File: src/rtl/buffer_pkg.sv
// Shared helpers for the buffered round-robin merge.
// Width derivation and elaboration-time parameter checks.
package buffer_pkg;

  function automatic int clog2_min1(input int n);
    int r;
    r = 0;
    while ((1 << r) < n) r++;
    return (r < 1) ? 1 : r;
  endfunction

  function automatic bit is_pow2(input int n);
    return (n > 0) && ((n & (n - 1)) == 0);
  endfunction

endpackage

File: src/rtl/buffer_merge_if.sv
// Handshake bundle for buffer_merge: packed input lanes,
// merged tagged output and per-lane status flags.
interface buffer_merge_if
  import buffer_pkg::*;
#(
  parameter int WIDTH    = 16,
  parameter int CHANNELS = 4
);
  localparam int CH_W = clog2_min1(CHANNELS);

  logic [CHANNELS*WIDTH-1:0] A;
  logic [CHANNELS-1:0]       A_VALID;
  logic [CHANNELS-1:0]       A_READY;
  logic [WIDTH-1:0]          X;
  logic [CH_W-1:0]           X_CH;
  logic                      X_VALID;
  logic                      X_READY;
  logic [CHANNELS-1:0]       FULL;
  logic [CHANNELS-1:0]       EMPTY;

  modport slave (
    input  A, A_VALID, X_READY,
    output A_READY, X, X_CH, X_VALID,
    output FULL, EMPTY
  );

  modport master (
    output A, A_VALID, X_READY,
    input  A_READY, X, X_CH, X_VALID,
    input  FULL, EMPTY
  );
endinterface

File: src/rtl/buffer_fifo.sv
// Single-lane synchronous FIFO with registered
// full/empty flags; push is ignored when full.
module buffer_fifo
  import buffer_pkg::*;
#(
  parameter int WIDTH = 16,
  parameter int DEPTH = 4,
  localparam int AW   = clog2_min1(DEPTH)
) (
  input  logic             clk,
  input  logic             rst_n,
  input  logic             push,
  input  logic             pop,
  input  logic [WIDTH-1:0] din,
  output logic [WIDTH-1:0] dout,
  output logic             full,
  output logic             empty
);
  logic [WIDTH-1:0] mem [DEPTH];
  logic [AW-1:0]    wr;
  logic [AW-1:0]    rd;
  logic [AW:0]      cnt;
  logic [AW:0]      cnt_nxt;
  logic             do_push;
  logic             do_pop;

  assign do_push = push && !full;
  assign do_pop  = pop && !empty;
  assign dout    = mem[rd];

  always_comb begin
    cnt_nxt = cnt;
    case ({do_push, do_pop})
      2'b10:   cnt_nxt = cnt + 1'b1;
      2'b01:   cnt_nxt = cnt - 1'b1;
      default: cnt_nxt = cnt;
    endcase
  end

  always_ff @(posedge clk) begin
    if (!rst_n) begin
      wr    <= '0;
      rd    <= '0;
      cnt   <= '0;
      full  <= 1'b0;
      empty <= 1'b1;
    end else begin
      if (do_push) wr <= wr + 1'b1;
      if (do_pop)  rd <= rd + 1'b1;
      cnt   <= cnt_nxt;
      full  <= (cnt_nxt == (AW+1)'(DEPTH));
      empty <= (cnt_nxt == '0);
    end
  end

  always_ff @(posedge clk) begin
    if (do_push) mem[wr] <= din;
  end
endmodule

File: src/rtl/buffer_merge.sv
// Per-lane FIFOs merged round-robin onto one
// registered output tagged with its source lane.
module buffer_merge
  import buffer_pkg::*;
#(
  parameter int WIDTH    = 16,
  parameter int DEPTH    = 4,
  parameter int CHANNELS = 4
) (
  input logic           CLK,
  input logic           RST_N,
  buffer_merge_if.slave bus
);
  localparam int CH_W = clog2_min1(CHANNELS);

  if (!is_pow2(DEPTH) || DEPTH < 2) begin : g_bad_depth
    $error("DEPTH must be a power of 2 and >= 2");
  end
  if (CHANNELS < 1 || CHANNELS > 16) begin : g_bad_ch
    $error("CHANNELS must be in 1..16");
  end

  logic [WIDTH-1:0]    dout [CHANNELS];
  logic [CHANNELS-1:0] full;
  logic [CHANNELS-1:0] empty;
  logic [CHANNELS-1:0] a_ready;
  logic [CHANNELS-1:0] pop;
  logic [CH_W-1:0]     rr;
  logic [CH_W-1:0]     gnt;
  logic                gnt_ok;
  logic                can_load;
  logic                take;
  logic [WIDTH-1:0]    x;
  logic [CH_W-1:0]     xch;
  logic                xv;

  assign a_ready = ~full & {CHANNELS{RST_N}};

  for (genvar i = 0; i < CHANNELS; i++) begin : g_ch
    buffer_fifo #(
      .WIDTH (WIDTH),
      .DEPTH (DEPTH)
    ) u_fifo (
      .clk   (CLK),
      .rst_n (RST_N),
      .push  (bus.A_VALID[i] && a_ready[i]),
      .pop   (pop[i]),
      .din   (bus.A[i*WIDTH +: WIDTH]),
      .dout  (dout[i]),
      .full  (full[i]),
      .empty (empty[i])
    );
  end

  // first non-empty lane at or above rr, wrapping
  always_comb begin
    int idx;
    idx    = 0;
    gnt_ok = 1'b0;
    gnt    = '0;
    for (int k = 0; k < CHANNELS; k++) begin
      idx = int'(rr) + k;
      if (idx >= CHANNELS) idx = idx - CHANNELS;
      if (!gnt_ok && !empty[idx]) begin
        gnt_ok = 1'b1;
        gnt    = CH_W'(idx);
      end
    end
  end

  assign can_load = !xv || bus.X_READY;
  assign take     = can_load && gnt_ok;

  always_comb begin
    pop = '0;
    if (take) pop[gnt] = 1'b1;
  end

  always_ff @(posedge CLK) begin
    if (!RST_N) begin
      x   <= '0;
      xch <= '0;
      xv  <= 1'b0;
      rr  <= '0;
    end else if (take) begin
      x   <= dout[gnt];
      xch <= gnt;
      xv  <= 1'b1;
      rr  <= (gnt == CH_W'(CHANNELS-1))
             ? '0 : gnt + 1'b1;
    end else if (can_load) begin
      xv  <= 1'b0;
    end
  end

  assign bus.A_READY = a_ready;
  assign bus.FULL    = full;
  assign bus.EMPTY   = empty;
  assign bus.X       = x;
  assign bus.X_CH    = xch;
  assign bus.X_VALID = xv;
endmodule

File: src/flat_wrapper.sv
// flat-port wrapper written by rule: the top's interface ports become plain ports
module buffer_merge_flat import buffer_pkg::*;
#(
  parameter int WIDTH    = 16,
  parameter int DEPTH    = 4,
  parameter int CHANNELS = 4
)
  (CLK, RST_N, bus_A, bus_A_VALID, bus_X_READY, bus_A_READY, bus_X, bus_X_CH, bus_X_VALID, bus_FULL, bus_EMPTY);
  buffer_merge_if #(.WIDTH(WIDTH), .CHANNELS(CHANNELS)) bus_i ();
  input logic CLK;
  input logic RST_N;
  input wire logic [$bits(bus_i.A)-1:0] bus_A;
  input wire logic [$bits(bus_i.A_VALID)-1:0] bus_A_VALID;
  input wire logic [$bits(bus_i.X_READY)-1:0] bus_X_READY;
  output wire logic [$bits(bus_i.A_READY)-1:0] bus_A_READY;
  output wire logic [$bits(bus_i.X)-1:0] bus_X;
  output wire logic [$bits(bus_i.X_CH)-1:0] bus_X_CH;
  output wire logic [$bits(bus_i.X_VALID)-1:0] bus_X_VALID;
  output wire logic [$bits(bus_i.FULL)-1:0] bus_FULL;
  output wire logic [$bits(bus_i.EMPTY)-1:0] bus_EMPTY;
  assign bus_i.A = bus_A;
  assign bus_i.A_VALID = bus_A_VALID;
  assign bus_i.X_READY = bus_X_READY;
  assign bus_A_READY = bus_i.A_READY;
  assign bus_X = bus_i.X;
  assign bus_X_CH = bus_i.X_CH;
  assign bus_X_VALID = bus_i.X_VALID;
  assign bus_FULL = bus_i.FULL;
  assign bus_EMPTY = bus_i.EMPTY;
  buffer_merge #(.WIDTH(WIDTH), .DEPTH(DEPTH), .CHANNELS(CHANNELS)) u_core (.CLK(CLK), .RST_N(RST_N), .bus(bus_i));
endmodule
File: config.mk
export PLATFORM = ihp-sg13g2
export DESIGN_NAME = buffer_merge_flat
export DESIGN_NICKNAME = d
export VERILOG_FILES = /design/src/rtl/buffer_pkg.sv /design/src/rtl/buffer_merge_if.sv /design/src/rtl/buffer_fifo.sv /design/src/rtl/buffer_merge.sv /design/src/flat_wrapper.sv
export SDC_FILE = /design/constraint.sdc
export NUM_CORES = 1
export LEC_CHECK = 0
export BUFFER_PORTS_ARGS = -buffer_cell sg13g2_buf_2
export CAP_MARGIN = 20
export CELL_PAD_IN_SITES_DETAIL_PLACEMENT = 0
export CELL_PAD_IN_SITES_GLOBAL_PLACEMENT = 1
export CORE_ASPECT_RATIO = 1.25
export CORE_MARGIN = 24
export CORE_UTILIZATION = 47
export CTS_CLUSTER_SIZE = 5
export DETAILED_ROUTE_END_ITERATION = 10
export PLACE_DENSITY = 0.88
export SYNTH_ARGS = -nofsm -noshare
export SYNTH_HDL_FRONTEND = slang
export SYNTH_SLANG_ARGS = --single-unit
File: constraint.sdc
create_clock -name CLK -period 1.5 [get_ports CLK]
set_input_delay 0.075 -clock CLK [delete_from_list [all_inputs] [get_ports CLK]]
set_output_delay 0.075 -clock CLK [all_outputs]
set_load 0.05 [all_outputs]
==> impl_metrics.py, run 1 <==
metrics = {
    "drt": {
        "wl_microns": 51900,
        "avgViaCountPerCell": 5.76,
        "ant_nets": 0,
        "drtIter0Drc": 543,
        "drt_first_pass_iters": 4,
        "drc": 0,
        "wl_per_cell_microns": 31.1,
        "num_vias": 9612,
    },
    "global_route": {
        "grt_pass1_vias": 10400,
        "antenna_found_initial": 0,
        "grt_first_pass_wirelength_microns": 77700,
        "overflow": 0,
        "grt_util_all_layers_pct": 8.23,
        "grtUsagemetal4_pct": 0,
        "top_usage_layer": "Metal2",
        "grt_start_max_net_pins": 17,
        "metal2_usage_pct": 22.3,
        "gr-usage-metal3_pct": 11.8,
    },
    "setup_path": {
        "r2r_start": "u_core.g_ch[3].u_fifo.empty",
        "r2r_cells": 6,
        "cp.arrival_ps": 1680,
        "cp_cell_sequence": "nand4_1 -> and2_2 -> nand3_1 -> and4_1 -> or3_1 -> and3_1",
        "crit_path_start": "u_core.g_ch[3].u_fifo.empty",
        "r2r_end": "u_core.g_ch[1].u_fifo.cnt[2]",
        "regToRegSetupSlack_ps": 100,
        "startpoint_type": "flip-flop",
        "slowest_stage": "dfrbpq_1",
        "path_class": "flip-flop to flip-flop",
        "crit_fanout": 8,
        "cpPeakStageDelay_ps": 260,
        "worstPathRequired_ps": 1780,
        "end_kind": "flip-flop",
    },
    "sta": {
        "holdWs_ps": 81.0,
        "period_share_pct": 93.1,
        "finClkSkew_ps": 4.80,
        "slew_headroom_pct": 87.0,
        "final-setup-viol-count": 0,
        "worstMarginPinSlew_ps": 327,
        "fmaxAchievable_ghz": 0.716,
        "rsz0062_at_grt": "false",
        "maxSlewViolCount": 0,
        "fanout_violations": 1,
        "hold_viol_final": 0,
        "period_minus_slack_ps": 1400,
    },
    "worst_hold_path": {
        "worstHoldStart": "bus_A_VALID[2]",
        "min_delay_worst_endpoint": "u_core.g_ch[2].u_fifo.wr[1]",
        "hold-path-cell-count": 5,
        "holdCritPathClass": "input pin to flip-flop",
    },
    "layout": {
        "finish.net_count": 1726,
        "drive_gt1_share_pct": 15.8,
        "area_delta_synth_final_pct": 32.9,
        "final_common_cell": "tiehi",
        "final_cell_mix": "tiehi, dfrbpq_1, mux2_1",
        "final_core_util_pct": 63.4,
        "diodes": 0,
    },
    "cts": {
        "clk_pin_slew_ps": 20,
        "clk_latency_ps": 400,
        "cts_htree_levels": 4,
        "cts_sinks": 321,
        "clockRootBuffer": "buf_8",
        "cts_tree": "built",
        "cts_buffer_depth": 3,
        "numCtsBuffers": 82,
    },
    "synth": {
        "yosys.area.top_type": "dfrbpq_1",
        "syn_area_sq_um": 27100,
        "synth.top_cell.area_share_pct": 58.1,
        "ys_ff_latch": 321,
        "yosysSeqAreaShare_pct": 58.1,
        "synth_cells": 1061,
        "ys_types": 33,
        "syn_area_per_cell_sq_um": 25.5,
        "ys_warn_count": 1,
        "ys.flop_type": "dfrbpq_1",
        "synth_area_leaders": "dfrbpq_1, mux2_1, mux4_1",
    },
    "floorplan": {
        "die_h_microns": 316,
        "initial_core_util_pct": 47.7,
        "fp.dieArea_sq_um": 83100,
        "num_tap_cells": 0,
        "row_count": 70,
        "io_pins": 102,
        "die_w_microns": 263,
        "core-area_sq_um": 56800,
    },
    "power_and_ir_drop": {
        "powerDensity_nw_per_um2": 1010,
        "clockPowerShare_pct": 35.2,
        "swShare_pct": 21.9,
        "intPower_mw": 28.3,
        "power_mw": 36.2,
        "p_leak_nw": 1620,
        "switchingPower_mw": 7.91,
        "combinationalPowerShare_pct": 20.4,
        "power_frac_seq_pct": 44.4,
        "ir_drop_uv": 18500,
    },
    "placement": {
        "place.port_buffers": 101,
        "place_congestion": 0.497,
        "dpl.hpwl_microns": 38300,
    },
    "status": {
        "violations": "fanout limit",
        "status": "complete, but fails checks",
    },
    "flow_run": {
        "drv_cap": 0,
    },
}
==> through the flow <==
stage | TNS (ps) | cell area (sq um) | instances | setup WS, ps
after floorplan | 0 | 29400 | 1381 | 18.1
after global placement | -20.4 | 30400 | 1500 | -11.7
after detailed placement | -188 | 30400 | 1500 | -45.2
after CTS | 0 | 35900 | 1667 | 1.40
after global routing | 0 | 36000 | 1670 | 2.22
final | 0 | 36000 | 1670 | 103
==> worst max-delay path by stage <==
| stage | to | slack [ps] | cells after the start |
|---|---|---|---|
| after floorplan | u_core.g_ch[1].u_fifo.mem[3][10] | 20 | 8 |
| after global placement | u_core.bus.X[12] | -10 | 7 |
| after detailed placement | u_core.bus.X[12] | -50 | 7 |
| after CTS | u_core.bus.X[0] | 1 | 8 |
| after global routing | u_core.bus.X[5] | 2 | 8 |
| final | u_core.g_ch[1].u_fifo.cnt[2] | 100 | 6 |
==> state kept, by name, indices dropped and copies added (netlist names), named ones only <==
register and count:
u_core.g_ch.u_fifo.mem 256, u_core.bus.X 16, u_core.g_ch.u_fifo.cnt 12, u_core.g_ch.u_fifo.rd 8
u_core.g_ch.u_fifo.wr 8, u_core.g_ch.u_fifo.empty 4, u_core.g_ch.u_fifo.full 4, u_core.bus.X_CH 2
u_core.rr 2, u_core.bus.X_VALID 1
==> worst max-delay path, delay by kind of cell, from the launching register on <==
| family | cells | cell delay, ps |
|---|---|---|
| AND/OR/NAND/NOR | 6 | 1010 |
| flip-flops | 1 | 260 |
==> what timing repair did <==
action                                  in CTS  in global routing
endpoints found under the setup margin      10                 25
pin swaps                                    0                  4
setup buffers                                0                  3
gates resized for setup                      2                  6
hold buffers                                68                  0
endpoints found under the hold margin      261                  0
==> cells in the mapped netlist, types with 2 or more instances <==
library cell and count:
nand4_1 2, a221oi_1 11, o21ai_1 39, nor2b_1 8, nand3b_1 3, buf_4 14, mux2_1 283, a21oi_1 30
a21o_1 5, and3_1 5, or2_1 6, xnor2_1 13, or3_1 2, buf_8 5, nand2_2 2, inv_1 7
a21oi_2 2, nand3_1 29, nand2b_1 13, nor3_1 12, a22oi_1 3, and2_1 16, mux4_1 64, dfrbpq_1 321
and4_1 2, nand2_1 25, xor2_1 9, nor2_1 50, buf_2 44, buf_1 32, nor3_2 2
==> power by group through the flow <==
stage	clock, mW	combinational (mW)	sequential [mW]
floorplan	0	5.42	15.9
global placement	0	7.03	16.0
detailed placement	0	7.12	16.1
CTS	12.8	7.35	16.1
global route	13.2	7.96	16.3
finish	12.7	7.38	16.1
==> per-layer routing <==
metal   vias up  share of wire, %  wire length (microns)
Metal5        -                 0                      0
Metal4        0               1.4                    739
Metal3      125                39                  20500
Metal2     4429                59                  30700
Metal1     5058                 -                      -
==> logic make-up after synthesis <==
group                  Yosys count  synth area share, %
AND/OR/NAND/NOR                178                 5.73
XOR/XNOR                        22                 1.18
buffers and inverters          102                 3.66
multiplexers                   347                 28.0
AO/OA/AOI/OAI                   90                 3.36
flip-flops                     321                 58.1
other                            1               0.0268
==> layout make-up <==
cell class / count / area (sq um)
fill: 2534 / 20800
multi-input combinational: 637 / 10400
tie: 321 / 2330
timing repair buffer: 285 / 3110
sequential: 321 / 15700
clock buffer: 98 / 4400
clock inverter: 1 / 5.44
inverter: 7 / 38.1
Note: power is estimated with default switching activity, not from simulation.
==> run 2: changes to the inputs <==
--- a/config.mk
+++ b/config.mk
@@ -9,12 +9,12 @@
 export CAP_MARGIN = 20
 export CELL_PAD_IN_SITES_DETAIL_PLACEMENT = 0
 export CELL_PAD_IN_SITES_GLOBAL_PLACEMENT = 1
-export CORE_ASPECT_RATIO = 1.25
 export CORE_MARGIN = 24
 export CORE_UTILIZATION = 47
 export CTS_CLUSTER_SIZE = 5
 export DETAILED_ROUTE_END_ITERATION = 10
-export PLACE_DENSITY = 0.88
+export PLACE_DENSITY = 0.87
 export SYNTH_ARGS = -nofsm -noshare
 export SYNTH_HDL_FRONTEND = slang
+export SYNTH_HIERARCHICAL = 1
 export SYNTH_SLANG_ARGS = --single-unit
==> impl_metrics.py, run 2 <==
metrics = {
    "status": {
        "status": "complete, but fails checks",
        "violations": "fanout limit",
    },
    "synth": {
        "netlist_top_cells_count": "dfrbpq_1, mux2_1, mux4_1",
        "syn_area_sq_um": 27200,
        "synth.most_common_cell": "dfrbpq_1",
        "yosys.area.top_type": "dfrbpq_1",
        "synth_cells": 1040,
        "ys_types": 33,
        "yosysSeqAreaShare_pct": 57.8,
        "ys_ff_latch": 321,
        "synth_area_leaders": "dfrbpq_1, mux2_1, mux4_1",
        "ys.flop_type": "dfrbpq_1",
        "ys_warn_count": 8,
        "syn_area_per_cell_sq_um": 26.2,
        "synth.top_cell.area_share_pct": 57.8,
    },
    "setup_path": {
        "path_class": "flip-flop to flip-flop",
        "slowest_stage": "dfrbpq_2",
        "crit_fanout": 7,
        "cp.arrival_ps": 1720,
        "r2r_end": "u_core/g_ch[1].u_fifo/cnt[1]",
        "critPathBufInv": 2,
        "cp_cell_sequence": "mux2_1 -> or2_1 -> nand3_1 -> buf_8 -> nor3_2 -> nor2b_2 -> buf_1 -> nor2_2 -> a22oi_1 -> mux2_1",
        "cpPeakStageDelay_ps": 210,
        "r2r_start": "u_core/rr[1]",
        "end_kind": "flip-flop",
        "startpoint_type": "flip-flop",
        "path_delay_family": "simple AND/OR/NAND/NOR gates",
        "cpMostUsedCell": "mux2_1",
        "worstPathRequired_ps": 1780,
        "r2r_cells": 10,
        "regToRegSetupSlack_ps": 50,
    },
    "sta": {
        "holdWs_ps": 37.5,
        "worstMarginPinSlew_ps": 285,
        "slew_headroom_pct": 88.6,
        "finalSetupTns_ps": 0,
        "finClkSkew_ps": 15.9,
        "fmaxAchievable_ghz": 0.692,
        "hold_viol_final": 0,
        "fanout_violations": 1,
        "final-setup-viol-count": 0,
        "maxSlewViolCount": 0,
        "finalWorstSetupSlack_ps": 54.9,
        "rsz0062_at_grt": "true",
        "period_minus_slack_ps": 1450,
        "period_share_pct": 96.3,
    },
    "layout": {
        "multi_input_comb_area_sq_um": 10600,
        "seq_area_sq_um": 15700,
        "drive_gt1_share_pct": 20.5,
        "n_fill_cell": 2548,
        "largest_reg_flops": 256,
        "largest-register": "u_core/g_ch.u_fifo/mem",
        "finish.net_count": 1746,
        "final_cell_mix": "tiehi, dfrbpq_1, mux2_1",
        "diodes": 0,
        "final_common_cell": "tiehi",
        "area_delta_synth_final_pct": 34.0,
    },
    "floorplan": {
        "fp.dieArea_sq_um": 83300,
        "die_h_microns": 289,
        "die_w_microns": 289,
        "initial_core_util_pct": 47.5,
        "io_pins": 102,
        "row_count": 63,
        "num_tap_cells": 0,
        "core-area_sq_um": 57300,
    },
    "power_and_ir_drop": {
        "powerDensity_nw_per_um2": 897,
        "swShare_pct": 19.8,
        "power_frac_seq_pct": 46.9,
        "switchingPower_mw": 6.47,
        "combinationalPowerShare_pct": 13.7,
        "p_leak_nw": 1630,
        "clockPowerShare_pct": 39.4,
        "intPower_mw": 26.2,
        "ir_drop_uv": 12200,
    },
    "worst_hold_path": {
        "holdCritPathClass": "input pin to flip-flop",
        "worstHoldStart": "bus_X_READY",
        "hold-path-cell-count": 4,
        "min_delay_worst_endpoint": "u_core/bus.X_VALID",
    },
    "drt": {
        "num_vias": 9866,
        "ant_nets": 0,
        "drc": 0,
        "avgViaCountPerCell": 5.79,
        "drt_first_pass_iters": 4,
        "wl_per_cell_microns": 30.3,
        "drtIter0Drc": 431,
        "wl_microns": 51700,
    },
    "global_route": {
        "grt_util_all_layers_pct": 7.99,
        "grt_start_max_net_pins": 17,
        "grt_pass1_vias": 10600,
        "antenna_found_initial": 0,
        "overflow": 0,
        "grt_first_pass_wirelength_microns": 77500,
    },
    "cts": {
        "clk_pin_slew_ps": 20,
        "cts_htree_levels": 4,
        "cts_tree": "built",
        "cts_buffer_depth": 3,
        "numCtsBuffers": 82,
        "clk_latency_ps": 400,
        "cts_sinks": 321,
        "clockRootBuffer": "buf_8",
    },
    "placement": {
        "place_congestion": 0.510,
        "place.port_buffers": 101,
        "dp_slack_ps": -1.65,
        "dpl.hpwl_microns": 38300,
    },
    "flow_run": {
        "drv_cap": 0,
    },
}
## run 2: cell types whose count changed in the layout (fill, tap and decap cells not counted), moves of 20 or more
cell     delta
mux2_1     -70
mux2_2     +48
buf_1      +28
a22oi_1    +25
nand3_1    -24
and2_1     +20
## run 2: area by class of cell
class                   count  area share (%)
flip-flops and latches    321            43.2
inverters                  16           0.239
clock buffers             113            12.4
repair buffers            288            8.63
multi-input cells         645            29.2
clock inverters             1          0.0149
tie cells                 321            6.39
## run 2: worst reg2reg max path, stage by stage (launching register included)
cell	delay, ps
dfrbpq_2	210
mux2_1	140
or2_1	80
nand3_1	100
buf_8	110
nor3_2	100
nor2b_2	170
buf_1	100
nor2_2	50
a22oi_1	100
mux2_1	180
## run 2: power groups by stage
stage | clock [mW] | sequential, mW | combinational [mW]
after floorplan | 0 | 15.4 | 2.96
after global placement | 0 | 15.3 | 4.24
after detailed placement | 0 | 15.4 | 4.29
after CTS | 13.0 | 15.3 | 4.46
after global routing | 13.3 | 15.5 | 4.83
final | 12.9 | 15.3 | 4.48
## run 2: worst max path at each step
| stage | startpoint | end | slack, ps | depth (start not counted) |
|---|---|---|---|---|
| floorplan | u_core/g_ch[0].u_fifo/empty | u_core/g_ch[3].u_fifo/full | -130 | 12 |
| global placement | u_core/rr[1] | u_core/bus.X[1] | 20 | 8 |
| detailed placement | u_core/rr[1] | u_core/bus.X[1] | -2 | 8 |
| CTS | u_core/rr[1] | u_core/bus.X[13] | 30 | 8 |
| global route | u_core/rr[1] | u_core/g_ch[0].u_fifo/full | -30 | 10 |
| finish | u_core/rr[1] | u_core/g_ch[1].u_fifo/cnt[1] | 50 | 10 |
## run 2: timing repair
action	in CTS	in global routing
hold endpoints to repair	256	0
endpoints found under the setup margin	1	40
setup buffers	0	7
cloned	0	0
pin swaps	0	6
hold buffers	64	0
resized for setup	1	10
## run 2: routing by layer
layer   up-vias  part of all wire, %  wire length, microns  track usage, %
Metal5        -                0.041                    21               0
Metal4        3                  1.9                   983               0
Metal3      159                   44                 22600            12.7
Metal2     4531                   54                 28000            19.9
Metal1     5173                    -                     -               -
## run 2: metrics by stage
step	cell area [sq um]	instances	power, mW	util [%]
after floorplan	29600	1356	18.3	-
after global placement	30800	1520	19.6	53.8
after detailed placement	30800	1520	19.7	53.8
after CTS	36400	1698	32.7	63.6
after global routing	36500	1705	33.6	63.7
final	36500	1705	32.7	63.7
## run 2: kinds of logic (layout without fill, tap and decap cells)
| group | count (synthesis) | in the layout | share of synthesized area [%] |
|---|---|---|---|
| AND/OR/NAND/NOR | 194 | 194 | 7.03 |
| multiplexers | 325 | 325 | 26.7 |
| XOR/XNOR | 25 | 25 | 1.33 |
| buffers and inverters | 69 | 418 | 3.17 |
| flip-flops | 321 | 321 | 57.8 |
| AO/OA/AOI/OAI | 101 | 101 | 3.87 |
| other | 5 | 321 | 0.133 |
==> run 3: changes to the inputs <==
--- a/config.mk
+++ b/config.mk
@@ -5,15 +5,16 @@
 export SDC_FILE = /design/constraint.sdc
 export NUM_CORES = 1
 export LEC_CHECK = 0
+export ABC_AREA = 1
 export BUFFER_PORTS_ARGS = -buffer_cell sg13g2_buf_2
 export CAP_MARGIN = 20
 export CELL_PAD_IN_SITES_DETAIL_PLACEMENT = 0
 export CELL_PAD_IN_SITES_GLOBAL_PLACEMENT = 1
 export CORE_MARGIN = 24
-export CORE_UTILIZATION = 47
+export CORE_UTILIZATION = 43
 export CTS_CLUSTER_SIZE = 5
 export DETAILED_ROUTE_END_ITERATION = 10
-export PLACE_DENSITY = 0.87
+export PLACE_DENSITY = 0.86
 export SYNTH_ARGS = -nofsm -noshare
 export SYNTH_HDL_FRONTEND = slang
 export SYNTH_HIERARCHICAL = 1
==> impl_metrics.py, run 3 <==
metrics = {
    "drt": {
        "avgViaCountPerCell": 5.47,
        "drc": 0,
        "drtIter0Drc": 712,
        "drt_first_pass_iters": 5,
        "wl_microns": 60200,
        "num_vias": 13700,
        "ant_nets": 0,
        "wl_per_cell_microns": 24.0,
    },
    "synth": {
        "synth_comb_area_leader": "simple AND/OR/NAND/NOR gates",
        "synth_xor_area_share_pct": 0.521,
        "ys_types": 29,
        "ys.flop_type": "dfrbpq_1",
        "synth.most_common_cell": "nand2_1",
        "synth.top_cell.area_share_pct": 56.5,
        "ys_warn_count": 8,
        "syn_area_per_cell_sq_um": 15.7,
        "yosysSeqAreaShare_pct": 56.5,
        "synth_area_leaders": "dfrbpq_1, nand2_1, o21ai_1",
        "syn_area_sq_um": 27900,
        "ys_ff_latch": 321,
        "yosys.area.top_type": "dfrbpq_1",
        "synthMuxAreaShare_pct": 0,
        "netlist_top_cells_count": "nand2_1, dfrbpq_1, o21ai_1",
        "synth-compound-area-share_pct": 16.4,
        "synth_cells": 1773,
        "synth_simple_gate_area_share_pct": 20.4,
    },
    "cts": {
        "cts_htree_levels": 4,
        "clockRootBuffer": "buf_8",
        "cts_sinks": 321,
        "numCtsBuffers": 82,
        "clk_pin_slew_ps": 20,
        "cts_buffer_depth": 3,
        "clk_latency_ps": 400,
        "cts_tree": "built",
    },
    "sta": {
        "period_minus_slack_ps": 1970,
        "finClkSkew_ps": 6.20,
        "period_share_pct": 132,
        "maxSlewViolCount": 0,
        "fmaxAchievable_ghz": 0.506,
        "rsz0062_at_grt": "true",
        "finalWorstSetupSlack_ps": -475,
        "final-setup-viol-count": 52,
        "worstMarginPinSlew_ps": 232,
        "slew_headroom_pct": 90.7,
        "hold_viol_final": 0,
        "fanout_violations": 1,
    },
    "status": {
        "status": "complete, but fails checks",
        "violations": "fanout limit, setup timing",
    },
    "setup_path": {
        "end_kind": "flip-flop",
        "cp.arrival_ps": 2250,
        "worstPathRequired_ps": 1780,
        "path_class": "flip-flop to flip-flop",
        "regToRegSetupSlack_ps": -470,
        "crit_fanout": 7,
        "r2r_end": "u_core/g_ch[3].u_fifo/empty",
        "r2r_cells": 20,
        "r2r_start": "u_core/rr[0]",
        "startpoint_type": "flip-flop",
    },
    "floorplan": {
        "die_h_microns": 303,
        "io_pins": 102,
        "die_w_microns": 303,
        "initial_core_util_pct": 43.9,
        "row_count": 66,
        "core-area_sq_um": 63500,
        "fp.dieArea_sq_um": 91500,
        "num_tap_cells": 0,
    },
    "global_route": {
        "overflow": 0,
        "grt_first_pass_wirelength_microns": 92300,
        "grt_pass1_vias": 13700,
        "grt_start_max_net_pins": 17,
        "grt_util_all_layers_pct": 8.38,
        "antenna_found_initial": 0,
    },
    "placement": {
        "dpl-instance-area_sq_um": 31900,
        "dpl.hpwl_microns": 44500,
        "dp_slack_ps": -430,
        "place_congestion": 0.481,
        "place_inst": 2301,
        "place.port_buffers": 101,
    },
    "worst_hold_path": {
        "min_delay_worst_endpoint": "u_core/rr[0]",
        "holdCritPathClass": "input pin to flip-flop",
        "worstHoldStart": "RST_N",
        "hold-path-cell-count": 4,
    },
    "layout": {
        "area_delta_synth_final_pct": 37.4,
        "largest_reg_flops": 256,
        "drive_gt1_share_pct": 17.3,
        "final_common_cell": "nand2_1",
        "finish.net_count": 2551,
        "diodes": 0,
        "largest-register": "u_core/g_ch.u_fifo/mem",
        "final_cells": 2504,
        "postLayoutCellArea_sq_um": 38300,
        "final_core_util_pct": 60.3,
        "final_cell_mix": "nand2_1, tiehi, dfrbpq_1",
    },
    "flow_run": {
        "drv_cap": 0,
    },
    "power_and_ir_drop": {
        "powerDensity_nw_per_um2": 955,
        "ir_drop_uv": 21100,
        "p_leak_nw": 1860,
        "power_mw": 36.6,
    },
}
-- run 3: changes by cell type after synthesis, sizes merged, moves of 52 or more --
cell,previous run,this run
nand2,14,471
inv,16,131
nand3,5,70
o21ai,30,254
a21oi,27,167
mux2,261,0
mux4,64,0
buf,53,105
-- run 3: what timing repair did --
item                       CTS  global route
hold buffers                66             0
hold endpoints to repair   259             0
setup buffers               19            19
setup endpoints to repair   53            67
pin swaps                   35            41
resized for setup           67            63
-- run 3: routing by layer --
layer | wire [microns] | part of all wire, % | GRT usage [%] | vias to the layer above
Metal1 | - | - | - | 7249
Metal2 | 33700 | 56 | 21.5 | 6188
Metal3 | 24900 | 41 | 12.8 | 268
Metal4 | 1570 | 2.6 | 0.110 | 2
Metal5 | 1 | 0.0017 | 0 | -
-- run 3: worst max-delay path by stage --
stage	from	to	slack [ps]
2_1_floorplan	u_core/g_ch[3].u_fifo/empty	u_core/g_ch[2].u_fifo/empty	-250
3_3_place_gp	u_core/rr[0]	u_core/g_ch[1].u_fifo/empty	-300
3_5_place_dp	u_core/rr[0]	u_core/g_ch[2].u_fifo/empty	-430
4_1_cts	u_core/rr[0]	u_core/g_ch[2].u_fifo/empty	-310
5_1_grt	u_core/rr[0]	u_core/g_ch[3].u_fifo/empty	-560
6_report	u_core/rr[0]	u_core/g_ch[3].u_fifo/empty	-470
-- run 3: cell type report --
type | instances | area, sq um
Fill cell | 3253 | 25200
Sequential cell | 321 | 15700
Multi-Input combinational cell | 1211 | 10800
Clock buffer | 107 | 4470
Timing Repair Buffer | 412 | 4190
Tie cell | 321 | 2330
Inverter | 131 | 769
Clock inverter | 1 | 5.44
-- run 3: cell families (layout without fill, tap and decap cells) --
family                    count (synthesis)  count (layout)
AOI/OAI and AO/OA                       485             485
other                                     5             321
DFF                                     321             321
xor gates and xnor gates                 10              10
buffers and inverters                   236             651
and+or+nand+nor                         716             716
-- run 3: through the flow --
stage / setup TNS, ps / hold slack (ps)
CTS: -9300 / 5.15
floorplan: -3390 / 144
global placement: -10240 / 277
finish: -12310 / 28.1
detailed placement: -15460 / 281
global route: -18550 / 6.51
-- run 3: worst max-delay path, stage by stage (launching register included) --
cell and delay (ps):
dfrbpq_2 240, buf_1 100, nand2_2 40, nand2_2 60, nand2_2 40, nand2_2 70, nor2_2 110, nand2_2 80
nor2_2 90, nor2_2 60, buf_2 90, nor3_2 120, inv_2 50, nor2_2 110, nand3_1 130, nand2_1 80
nand2_2 60, nor2b_2 100, nor2b_2 80, nand3_1 100, nand2_1 60
-- run 3: power by group --
part,internal (mW),switching [mW]
sequential,14.8,0.923
combinational,3.39,4.60
clock,9.42,3.43
